`config.mk`:
```
export PLATFORM = asap7
export DESIGN_NAME = fetch_unit
export DESIGN_NICKNAME = d
export VERILOG_FILES = /design/src/rtl/fetch_unit.sv
export SDC_FILE = /design/constraint.sdc
export NUM_CORES = 1
export LEC_CHECK = 0
export ABC_CLOCK_PERIOD_IN_PS = 255
export BUFFER_PORTS_ARGS = -buffer_cell BUFx2_ASAP7_75t_R
export CAP_MARGIN = 20
export CORE_UTILIZATION = 48
export CORNER = BC
export DETAILED_ROUTE_END_ITERATION = 8
export GPL_ROUTABILITY_DRIVEN = 0
export PLACE_DENSITY = 0.81
export SYNTH_ARGS = -nofsm -noshare
export SYNTH_HDL_FRONTEND = slang
export SYNTH_SLANG_ARGS = --single-unit
```
`constraint.sdc`:
```
# times in ps, capacitances in fF
create_clock -name clk -period 255 [get_ports clk]
set_input_delay 38.25 -clock clk [delete_from_list [all_inputs] [get_ports clk]]
set_output_delay 38.25 -clock clk [all_outputs]
set_load 2 [all_outputs]
```
`src/rtl/fetch_unit.sv`:
```
// RV32 instruction fetch stage: owns the PC, keeps one request outstanding to
// instruction memory, fills IF/ID and parks one word in a skid slot during a stall.
module fetch_unit #(
    parameter logic [31:0] RESET_PC = 32'h0000_0000,
    parameter logic [31:0] NOP_INSN = 32'h0000_0013
) (
    input  logic        clk,
    input  logic        reset,
    output logic        imem_req,
    output logic [31:0] imem_addr,
    input  logic [31:0] imem_rdata,
    input  logic        imem_valid,
    input  logic        stall,
    input  logic        jmp,
    input  logic [31:0] jmp_pc,
    output logic [31:0] id_pc,
    output logic [31:0] id_instruction,
    output logic        id_valid,
    output logic        misaligned
);

    typedef enum logic [1:0] {
        IDLE  = 2'd0,
        FETCH = 2'd1,
        HOLD  = 2'd2,
        FLUSH = 2'd3
    } state_t;

    state_t      state_q;
    logic [31:0] pc_q;
    logic [31:0] addr_q;
    logic        req_q;
    logic [31:0] skid_pc_q;
    logic [31:0] skid_insn_q;
    logic [31:0] id_pc_q;
    logic [31:0] id_insn_q;
    logic        id_valid_q;
    logic        misaligned_q;

    logic [31:0] jmp_tgt;
    logic [31:0] pc_inc;

    assign jmp_tgt = {jmp_pc[31:2], 2'b00};
    assign pc_inc  = pc_q + 32'd4;

    // Request and address are registered, so stall/jmp never reach imem_addr combinationally.
    assign imem_req       = req_q;
    assign imem_addr      = addr_q;
    assign id_pc          = id_pc_q;
    assign id_instruction = id_insn_q;
    assign id_valid       = id_valid_q;
    assign misaligned     = misaligned_q;

    always_ff @(posedge clk) begin
        misaligned_q <= 1'b0;
        if (reset) begin
            state_q     <= IDLE;
            pc_q        <= RESET_PC;
            addr_q      <= RESET_PC;
            req_q       <= 1'b0;
            skid_pc_q   <= 32'd0;
            skid_insn_q <= NOP_INSN;
            id_pc_q     <= 32'd0;
            id_insn_q   <= NOP_INSN;
            id_valid_q  <= 1'b0;
        end else begin
            case (state_q)
                IDLE: begin
                    state_q <= FETCH;
                    req_q   <= 1'b1;
                    addr_q  <= pc_q;
                end
                FETCH: begin
                    if (jmp) begin
                        pc_q         <= jmp_tgt;
                        id_pc_q      <= jmp_pc;
                        id_insn_q    <= NOP_INSN;
                        id_valid_q   <= 1'b0;
                        misaligned_q <= |jmp_pc[1:0];
                        if (imem_valid) begin
                            state_q <= FETCH;
                            addr_q  <= jmp_tgt;
                        end else begin
                            // Old request still in flight: keep its address until it answers.
                            state_q <= FLUSH;
                        end
                    end else if (imem_valid) begin
                        pc_q   <= pc_inc;
                        addr_q <= pc_inc;
                        if (stall) begin
                            skid_pc_q   <= pc_q;
                            skid_insn_q <= imem_rdata;
                            req_q       <= 1'b0;
                            state_q     <= HOLD;
                        end else begin
                            id_pc_q    <= pc_q;
                            id_insn_q  <= imem_rdata;
                            id_valid_q <= 1'b1;
                        end
                    end else if (!stall) begin
                        id_pc_q    <= pc_q;
                        id_insn_q  <= NOP_INSN;
                        id_valid_q <= 1'b0;
                    end
                end
                HOLD: begin
                    if (jmp) begin
                        pc_q         <= jmp_tgt;
                        addr_q       <= jmp_tgt;
                        req_q        <= 1'b1;
                        id_pc_q      <= jmp_pc;
                        id_insn_q    <= NOP_INSN;
                        id_valid_q   <= 1'b0;
                        misaligned_q <= |jmp_pc[1:0];
                        state_q      <= FETCH;
                    end else if (!stall) begin
                        id_pc_q    <= skid_pc_q;
                        id_insn_q  <= skid_insn_q;
                        id_valid_q <= 1'b1;
                        req_q      <= 1'b1;
                        state_q    <= FETCH;
                    end
                end
                FLUSH: begin
                    if (jmp) begin
                        pc_q         <= jmp_tgt;
                        id_pc_q      <= jmp_pc;
                        id_insn_q    <= NOP_INSN;
                        id_valid_q   <= 1'b0;
                        misaligned_q <= |jmp_pc[1:0];
                        // If the stale response lands now, the slot is free for the new target.
                        if (imem_valid) begin
                            addr_q  <= jmp_tgt;
                            state_q <= FETCH;
                        end
                    end else if (imem_valid) begin
                        addr_q  <= pc_q;
                        state_q <= FETCH;
                    end
                end
                default: state_q <= IDLE;
            endcase
        end
    end

endmodule
```
==> reports/qor.txt, run 1 <==
Outcome -> complete, no violations
Count of cell types in the netlist -> 38
Initial core utilization -> 49.1%
Final setup viols -> 0
Share of the synthesized area in the top cell type -> 33.5%
Post-CTS sizing -> 0
Worst-Margin Slew -> 116 ps
Leak -> 113 nW
Pwr Density -> 16500 nW/um2
Most frequent cells in the layout -> INVx1, BUFx2, DFFHQNx1
Total CTS buffers -> 17
Crit Path Max Fanout -> 38
Critical path class -> flip-flop to flip-flop
Final critical-path required period -> 246 ps
Drt initial violations -> 425
ANT cells -> 0
F_max -> 4070 MHz
Avg Cell Area, Syn -> 0.123 um2
Critical Path AT -> 302 ps
#FFs+latches synth -> 193
Final wirelength -> 4.28 mm
Wire length per cell -> 2.58 um
Final setup TNS -> 0 ps
Yosys warning count -> 1
CP startpoint kind -> flip-flop
CTS tree -> built
First-pass iteration count of the detailed router -> 4
Proportion of layout cells with a drive suffix above 1 -> 41.9%
Mapped Cells -> 1361
Cts hold-fix bufs -> 31
Clock Path Buffers -> 2
Fin. max-slew vios -> 0
NumNets Final -> 1580
I/O pin cnt -> 168
Worst-path clk slew -> 16 ps
Sequential element share of the synthesized area -> 33.5%
Area grow syn2layout -> 13.6%
Placeable Area -> 342 um2
Finished Core Util -> 55.8%
Syn Std Cell Area -> 168 um2
H-tree levels -> 4
Slew headroom -> 63.9%
Tot GR Track Use -> 11.8%
Hold WC Path Type -> input port to flip-flop
FP Rows -> 68
Drt via density -> 8.30
Number of port buffers -> 167
Global-route wire length before repair -> 6.52 mm
Clock Sinks -> 193
Endpoints failing hold -> 0
Required time of the worst setup path -> 312 ps
Most used flip-flop cell after synthesis -> DFFHQNx1
Synth area leaders -> DFFHQNx1, OA211x2, BUFx2
Vias -> 13800
Post-CTS setup buffer count -> 0
Post-synth top area cell -> DFFHQNx1
Max-Cap Viols -> 0
Worst-Skew Late Latency -> 66 ps
Final period util -> 96.3%
Worst setup EP type -> flip-flop
Post-Syn Nets -> 1430
Commonest non-fill, non-tap cell in the layout -> INVx1
Remaining Overflow, GRT -> 0
Clock Skew -> 5.06 ps
Antenna-violating nets left -> 0
Die area -> 429 um2
Fillers -> 1643
Async S/R FF share, synth -> 0%
Largest net degree at the start of global routing -> 61
Root buf cell -> BUFx4
Die W -> 20.7 um
Worst vdd ir -> 7120 uV
# DRC -> 0
RSZ-0062 raised after global routing -> false
HPWL Detailed -> 3.01 mm
Vias in the first global route -> 12200
Chip height -> 20.7 um
per-layer routing:
layer / vias up / track usage (%) / wire [um]
M3: 1218 / 22.4 / 1970
M6: 0 / 0 / 0
M1: 5118 / - / -
M7: - / 0 / 0
M2: 7320 / 28.4 / 1510
M4: 114 / 4.11 / 674
M5: 2 / 2.71 / 119
worst paths after layout:
kind,startpoint,to,slack (ps),cells after the start
min,reset,pc_q[15],3,2
min reg2reg,imem_addr[1],imem_addr[1],38,1
max,state_q[0],pc_q[30],9,6
max reg2reg,state_q[0],pc_q[30],9,6
where the power goes:
group | internal, mW | total (mW) | switching [mW]
clock | 0.501 | 1.06 | 0.559
sequential | 1.26 | 1.31 | 0.0534
combinational | 0.367 | 0.778 | 0.410
total | 2.12 | 3.15 | 1.02
logic make-up after synthesis:
group | synth area share, %
xor gates and xnor gates | 0.669
buffers and inverters | 11.7
and+or+nand+nor | 17.2
AOI/OAI and AO/OA | 37.0
DFF | 33.5
stage by stage:
stage               cells  hold slack, ps  setup slack [ps]  instance area (um2)  power, mW
CTS                  1660            1.88              27.0                  191       3.14
global route         1660           0.746              12.0                  191       3.21
detailed placement   1597            37.3              28.5                  181       2.11
global placement     1597            37.0              27.7                  181       2.10
finish               1660            3.31              9.49                  191       3.15
floorplan            1361            35.8              23.9                  168       1.93
sequential cells by signal, summed over array words and instances, names as in the netlist, 2 cells and up:
signal          cells
id_pc              32
state_q             2
skid_pc_q          30
pc_q               30
imem_addr          32
id_instruction     32
skid_insn_q        32
layout make-up:
class                   instances  area [um2]  share of cell area, %
repair buffers                269        21.5                   11.3
flip-flops and latches        193        56.3                   29.5
clock buffers                  19        3.92                   2.06
clock inverters                13        3.94                   2.06
well taps                     136        3.97                   2.08
inverters                     206        9.03                   4.73
multi-input cells             824        92.1                   48.3
cell usage after synthesis, types with 35 or more instances:
master / n
AND2x2: 36
AND3x1: 37
AO21x1: 69
AO221x1: 39
BUFx2: 127
DFFHQNx1: 193
INVx1: 206
NAND2x1: 105
NOR2x1: 43
OA211x2: 151
OA21x2: 79
OAI21x1: 35
OR3x1: 38
worst max-delay path: stages (launching register included):
cell,delay [ps]
DFFHQNx2,53
INVx1,32
AND3x1,32
BUFx6f,20
AND2x2,28
AO32x1,17
AO32x1,18
Note: power is estimated with default switching activity, not from simulation.
==> inputs of run 2 (changes only) <==
ABC_AREA = 1   (was unset)
==> run 2 against run 1 <==
Compared with the run above: sequential share of layout area grew 0.63 points; first-iteration DRC count fell by 36%; die area is 1.1% lower; final cell count increased by 4.3%; critical path depth rose by 1; via count down 1.3%; clock power is 14% lower; critical endpoint is now imem_addr[26]; flip-flop and latch count unchanged.
==> reports/qor.txt, run 2 <==
Outcome -> complete, no violations
Area grow syn2layout -> 12.6%
M2 Wirelength -> 1.51 mm (about the same)
First-pass iteration count of the detailed router -> 4 (unchanged)
Post-Syn Nets -> 1475 (+3.1%)
Worst setup EP type -> flip-flop
Required time of the worst setup path -> 305 ps (-6 ps)
Vias in the first global route -> 12300 (+0.94%)
Share of the synthesized area in the top cell type -> 34.0% (+0.43 points)
Endpoints failing hold -> 0 (unchanged)
DR WL M3 -> 1.97 mm (-0.15%)
Synth area leaders -> DFFHQNx1, OA21x2, AO21x1
Leak -> 112 nW (-1.2%)
NumNets Final -> 1651 (+4.5%)
Crit path launch -> state_q[1]
Crit Path Max Fanout -> 26 (-32%)
RSZ-0062 raised after global routing -> false
Most frequent cells in the layout -> OA21x2, BUFx2, INVx1
Die area -> 424 um2 (-1.1%)
Avg Cell Area, Syn -> 0.118 um2 (-4.4%)
Commonest non-fill, non-tap cell in the layout -> OA21x2
Placeable Area -> 340 um2 (-0.58%)
F_max -> 4030 MHz (-0.97%)
Worst Min Path Start -> jmp_pc[28]
H-tree levels -> 4 (unchanged)
Syn Std Cell Area -> 166 um2 (-1.3%)
Compound-Gate Fraction of Synth Area -> 40.7% (+3.7 points)
Clock Path Buffers -> 2 (unchanged)
CTS tree -> built
Most used flip-flop cell after synthesis -> DFFHQNx1
Top-count cell post-synth -> OA21x2
Synth top cells by count -> OA21x2, INVx1, DFFHQNx1, AO21x1, AOI21x1
Worst-Skew Late Latency -> 66 ps (about the same)
Inst Count DP -> 1632 (+2.2%)
Simple-gate share of the synthesized area -> 12.9% (-4.2 points)
Main combinational cell family by area after synthesis -> compound AO/OA/AOI/OAI gates
Worst-Margin Slew -> 124 ps (+8.55 ps)
Post-CTS sizing -> 0 (unchanged)
I/O pin cnt -> 168 (unchanged)
Tot GR Track Use -> 11.8% (-0.028 points)
Proportion of layout cells with a drive suffix above 1 -> 37.7% (-4.2 points)
Fin Hold WS -> 1.96 ps (-1.35 ps)
Post-synth top area cell -> DFFHQNx1
Cts hold-fix bufs -> 63 (+100%)
Clock Sinks -> 193 (unchanged)
Total CTS buffers -> 17 (unchanged)
#FFs+latches synth -> 193 (unchanged)
Critical path class -> flip-flop to flip-flop
Antenna-violating nets left -> 0 (unchanged)
Max-Cap Viols -> 0 (unchanged)
Clock Skew -> 4.39 ps (-0.670 ps)
HPWL Detailed -> 2.89 mm (-3.9%)
Remaining Overflow, GRT -> 0 (unchanged)
Vias -> 13600 (-1.3%)
Global-route wire length before repair -> 6.51 mm (-0.29%)
Final setup TNS -> 0 ps (unchanged)
Root buf cell -> BUFx4
Count of cell types in the netlist -> 35 (-7.9%)
Chip height -> 20.6 um (-0.57%)
M4 wire length -> 624 um (-7.4%)
Async S/R FF share, synth -> 0% (unchanged)
Die W -> 20.6 um (-0.57%)
# DRC -> 0 (unchanged)
Worst reg2reg path startpoint -> state_q[1]
Non-Filler Instances -> 1731 (+4.3%)
Post-synthesis adder-cell area fraction -> 0% (unchanged)
Drt initial violations -> 274 (-36%)
ANT cells -> 0 (unchanged)
Yosys warning count -> 1 (unchanged)
Largest net degree at the start of global routing -> 79 (+30%)
Critical Path AT -> 298 ps (-4 ps)
Final period util -> 97.2% (+0.94 points)
Worst-path clk slew -> 17 ps (about the same)
Drt via density -> 7.85 (-5.3%)
Finished Core Util -> 54.9% (-0.87 points)
Hold WC Path Type -> input port to flip-flop
Wire length per cell -> 2.43 um (-5.9%)
Mapped Cells -> 1406 (+3.3%)
Number of port buffers -> 167 (unchanged)
Final critical-path required period -> 248 ps (+2.40 ps)
Post-CTS setup buffer count -> 0 (unchanged)
Slew headroom -> 61.2% (-2.7 points)
FP Rows -> 68 (unchanged)
Post-synthesis xor/xnor area fraction -> 0.194% (-0.48 points)
Fin. max-slew vios -> 0 (unchanged)
Final setup viols -> 0 (unchanged)
Final wirelength -> 4.20 mm (-1.9%)
Sequential element share of the synthesized area -> 34.0% (+0.43 points)
CP startpoint kind -> flip-flop
Initial core utilization -> 48.7% (-0.34 points)
Pwr Density -> 17400 nW/um2 (+5.5%)
Worst vdd ir -> 5920 uV (-17%)
run 2: worst paths after layout:
| path | to | slack [ps] | cells after the start |
|---|---|---|---|
| worst max-delay path | imem_addr[26] | 7 | 7 |
| worst min-delay path | id_pc[28] | 2 | 4 |
| worst max register to register | imem_addr[26] | 7 | 7 |
| worst min register to register | skid_pc_q[25] | 37 | 1 |
run 2: cells by family after synthesis:
group / after synthesis
AOI/OAI and AO/OA: 635
DFF: 193
and+or+nand+nor: 223
xor gates and xnor gates: 2
buffers and inverters: 353
run 2: worst max-delay path: stages, from the launching register on:
cell and delay, ps:
DFFHQNx1 64, NOR2x2 30, AND2x4 32, AO21x2 31, INVx3 26, OA21x2 23, NAND2x1 7, AOI21x1 9
run 2: cell type report:
type | count | area [um2]
Clock buffer | 20 | 3.67
Clock inverter | 12 | 2.03
Fill cell | 1710 | 153
Inverter | 239 | 10.7
Multi-Input combinational cell | 860 | 89.1
Sequential cell | 193 | 56.3
Tap cell | 136 | 3.97
Timing Repair Buffer | 271 | 20.9
run 2: metal layers:
layer | vias to the layer above | track usage [%] | part of all wire [%]
M5 | 0 | 2.35 | 2.2
M4 | 110 | 3.43 | 15
M3 | 1186 | 22.7 | 47
M2 | 7193 | 28.8 | 36
M7 | - | 0 | 0
M6 | 0 | 0 | 0
M1 | 5104 | - | -
run 2: metrics by stage:
| stage | setup WS [ps] | area [um2] | power [mW] |
|---|---|---|---|
| 2_1_floorplan | 58.4 | 166 | 2.17 |
| 3_3_place_gp | 20.0 | 176 | 2.34 |
| 3_5_place_dp | 18.8 | 176 | 2.35 |
| 4_1_cts | 13.3 | 186 | 3.25 |
| 5_1_grt | 1.28 | 187 | 3.33 |
| 6_report | 7.09 | 187 | 3.25 |
run 2: where the power goes:
| group | switching [mW] | internal (mW) |
|---|---|---|
| combinational | 0.523 | 0.424 |
| sequential | 0.0883 | 1.31 |
| clock | 0.481 | 0.430 |
==> inputs of run 3 (changes only) <==
ABC_CLOCK_PERIOD_IN_PS = 220   (was 255)
PLACE_DENSITY = 0.83   (was 0.81)
clock period = 220 ps   (was 255 ps; I/O delays follow)
==> run 3 against run 2 <==
Compared with the run above: worst hold slack worse by 0.98 ps; final cell count rose by 3.8%; first-iteration DRC count up 13%; critical path depth unchanged; core utilization up 1.9 points; combinational power is 25% higher; register-to-register slack got worse by 2 ps; routed wire length increased by 2.8%; total power increased by 21%; sequential share of layout area is 0.98 points lower; global-route usage up 0.26 points; via count grew 3.3%.
==> reports/qor.txt, run 3 (synthesis gave the netlist of run 2 again) <==
Outcome -> complete, no violations
Part of the power in registers -> 40.6% (-2.3 points)
Critical Path AT -> 271 ps (-27 ps)
FF/Latch Area -> 56.3 um2 (about the same)
F_max -> 4650 MHz (+15%)
Worst reg2reg path startpoint -> state_q[1]
Placeable Area -> 340 um2 (unchanged)
Worst vdd ir -> 8610 uV (+45%)
Initial core utilization -> 48.7% (unchanged)
Non-Filler Instances -> 1796 (+3.8%)
Total CTS buffers -> 17 (unchanged)
RSZ-0062 raised after global routing -> false
Hold WC Path Type -> input port to flip-flop
Leak -> 119 nW (+6.3%)
Die W -> 20.6 um (unchanged)
DR WL M3 -> 2.02 mm (+2.5%)
Logic pwr share -> 30.1% (+1.0 points)
Number of port buffers -> 167 (unchanged)
CTS tree -> built
FP Rows -> 68 (unchanged)
Pwr Density -> 20300 nW/um2 (+17%)
Switching part of the total power -> 33.0% (-0.55 points)
Fillers -> 1657 (-3.1%)
Slew headroom -> 66.5% (+5.3 points)
Clock Power Share -> 29.2% (+1.2 points)
Worst-Margin Slew -> 107 ps (-17.1 ps)
Vias -> 14000 (+3.3%)
# DRC -> 0 (unchanged)
CP max stage delay -> 49 ps (-15 ps)
Drt via density -> 7.82 (-0.41%)
Global-route wire length before repair -> 6.61 mm (+1.6%)
Die area -> 424 um2 (unchanged)
CP startpoint kind -> flip-flop
M4 wire length -> 722 um (+16%)
Crit path launch -> state_q[1]
Required time of the worst setup path -> 276 ps (-30 ps)
HPWL Detailed -> 3.09 mm (+6.7%)
CP max stage cell -> DFFHQNx2
H-tree levels -> 4 (unchanged)
Chip height -> 20.6 um (unchanged)
Final critical-path required period -> 215 ps (-32.6 ps)
Vias in the first global route -> 12600 (+2.4%)
Antenna-violating nets left -> 0 (unchanged)
Area grow syn2layout -> 16.5%
Pre-CTS setup slack -> -6.95 ps (-25.7 ps)
M2 Wirelength -> 1.42 mm (-5.9%)
Remaining Overflow, GRT -> 0 (unchanged)
Sw power -> 1.30 mW (+19%)
Clock Sinks -> 193 (unchanged)
Power, Total -> 3.92 mW (+21%)
NumNets Final -> 1716 (+3.9%)
Largest net degree at the start of global routing -> 67 (-15%)
Worst-path clk slew -> 16 ps (about the same)
First-pass iteration count of the detailed router -> 5 (+1)
Critical path class -> flip-flop to flip-flop
Worst setup EP type -> flip-flop
Root buf cell -> BUFx4
Final worst slack -> 4.73 ps (-2.36 ps)
Inst Count DP -> 1674 (+2.6%)
Endpoints failing hold -> 0 (unchanged)
Worst Min Path Start -> jmp_pc[18]
Final period util -> 97.9% (+0.63 points)
ANT cells -> 0 (unchanged)
Area of the multi-input gates -> 89.1 um2 (unchanged)
Clock Skew -> 5.42 ps (+1.03 ps)
Worst-Skew Late Latency -> 66 ps (about the same)
Crit Path Max Fanout -> 22 (-15%)
Clock Path Buffers -> 2 (unchanged)
Pint -> 2.63 mW (+22%)
Fin. max-slew vios -> 0 (unchanged)
I/O pin cnt -> 168 (unchanged)
Wire length per cell -> 2.40 um (-0.89%)
Max-Cap Viols -> 0 (unchanged)
Final wirelength -> 4.32 mm (+2.8%)
Final setup viols -> 0 (unchanged)
Proportion of layout cells with a drive suffix above 1 -> 40.2% (+2.6 points)
Drt initial violations -> 309 (+13%)
CP Cell Sequence -> BUFx6f, AND3x4, NAND2x2, NOR2x2, INVx4, BUFx6f, OA21x2
Tot GR Track Use -> 12.0% (+0.26 points)
Most frequent cells in the layout -> OA21x2, BUFx2, INVx1
Most used cell, CP -> BUFx6f
==> run 3: changes by cell type in the layout (fill, tap and decap cells not counted), moves of 3 or more <==
cell / previous run / this run
BUFx3: 26 / 57
BUFx2: 235 / 255
BUFx6f: 11 / 22
INVx3: 8 / 3
INVx5: 0 / 4
BUFx12: 0 / 3
INVx8: 0 / 3
==> run 3: final timing paths <==
| kind | to | slack (ps) | cells past startpoint |
|---|---|---|---|
| worst max-delay path | skid_insn_q[17] | 5 | 7 |
| worst min-delay path | id_pc[18] | 1 | 4 |
| worst max register to register | skid_insn_q[17] | 5 | 7 |
| worst min register to register | skid_pc_q[25] | 37 | 1 |
==> run 3: layer usage <==
layer	track usage [%]	vias up	part of all wire (%)
M6	0	0	0
M2	28.5	7309	33
M3	23.5	1326	47
M4	3.61	176	17
M7	0	-	0
M5	3.06	0	3.6
M1	-	5234	-
==> run 3: final cells by class <==
cell class	count	area share, %
Multi-Input combinational cell	860	46.2
Sequential cell	193	29.2
Timing Repair Buffer	336	14.0
Inverter	239	5.54
Clock buffer	21	2.17
Tap cell	136	2.05
Clock inverter	11	0.869
==> run 3: power by group through the flow <==
stage | combinational, mW | clock [mW] | sequential, mW
after floorplan | 0.883 | 0 | 1.63
after global placement | 1.12 | 0 | 1.64
after detailed placement | 1.13 | 0 | 1.64
after CTS | 1.17 | 1.15 | 1.60
after global routing | 1.23 | 1.18 | 1.60
final | 1.18 | 1.15 | 1.59
==> run 3: critical path: cells and delay by family, from the launching register on <==
family          cells  cell delay [ps]
buf+inv             3               66
compound gates      1               18
simple gates        3               60
flops               1               49
==> run 3: timing repair <==
action                                  in CTS  in global routing
pin swaps                                    0                  1
gates resized for setup                      2                  4
hold buffers                                88                  0
setup buffers                                0                  2
endpoints found under the setup margin       3                 66
hold endpoints to repair                   102                  0
gates cloned                                 0                  0
==> run 3: per-stage QoR <==
stage               utilization, %  setup TNS (ps)  hold slack [ps]  instance area (um2)
finish                        56.8               0            0.984                  193
global route                  56.8               0            0.460                  193
CTS                           56.7               0           0.0651                  193
detailed placement            53.1           -62.6             36.5                  180
global placement              53.1           -3.14             35.9                  180
floorplan                        -               0             35.1                  166
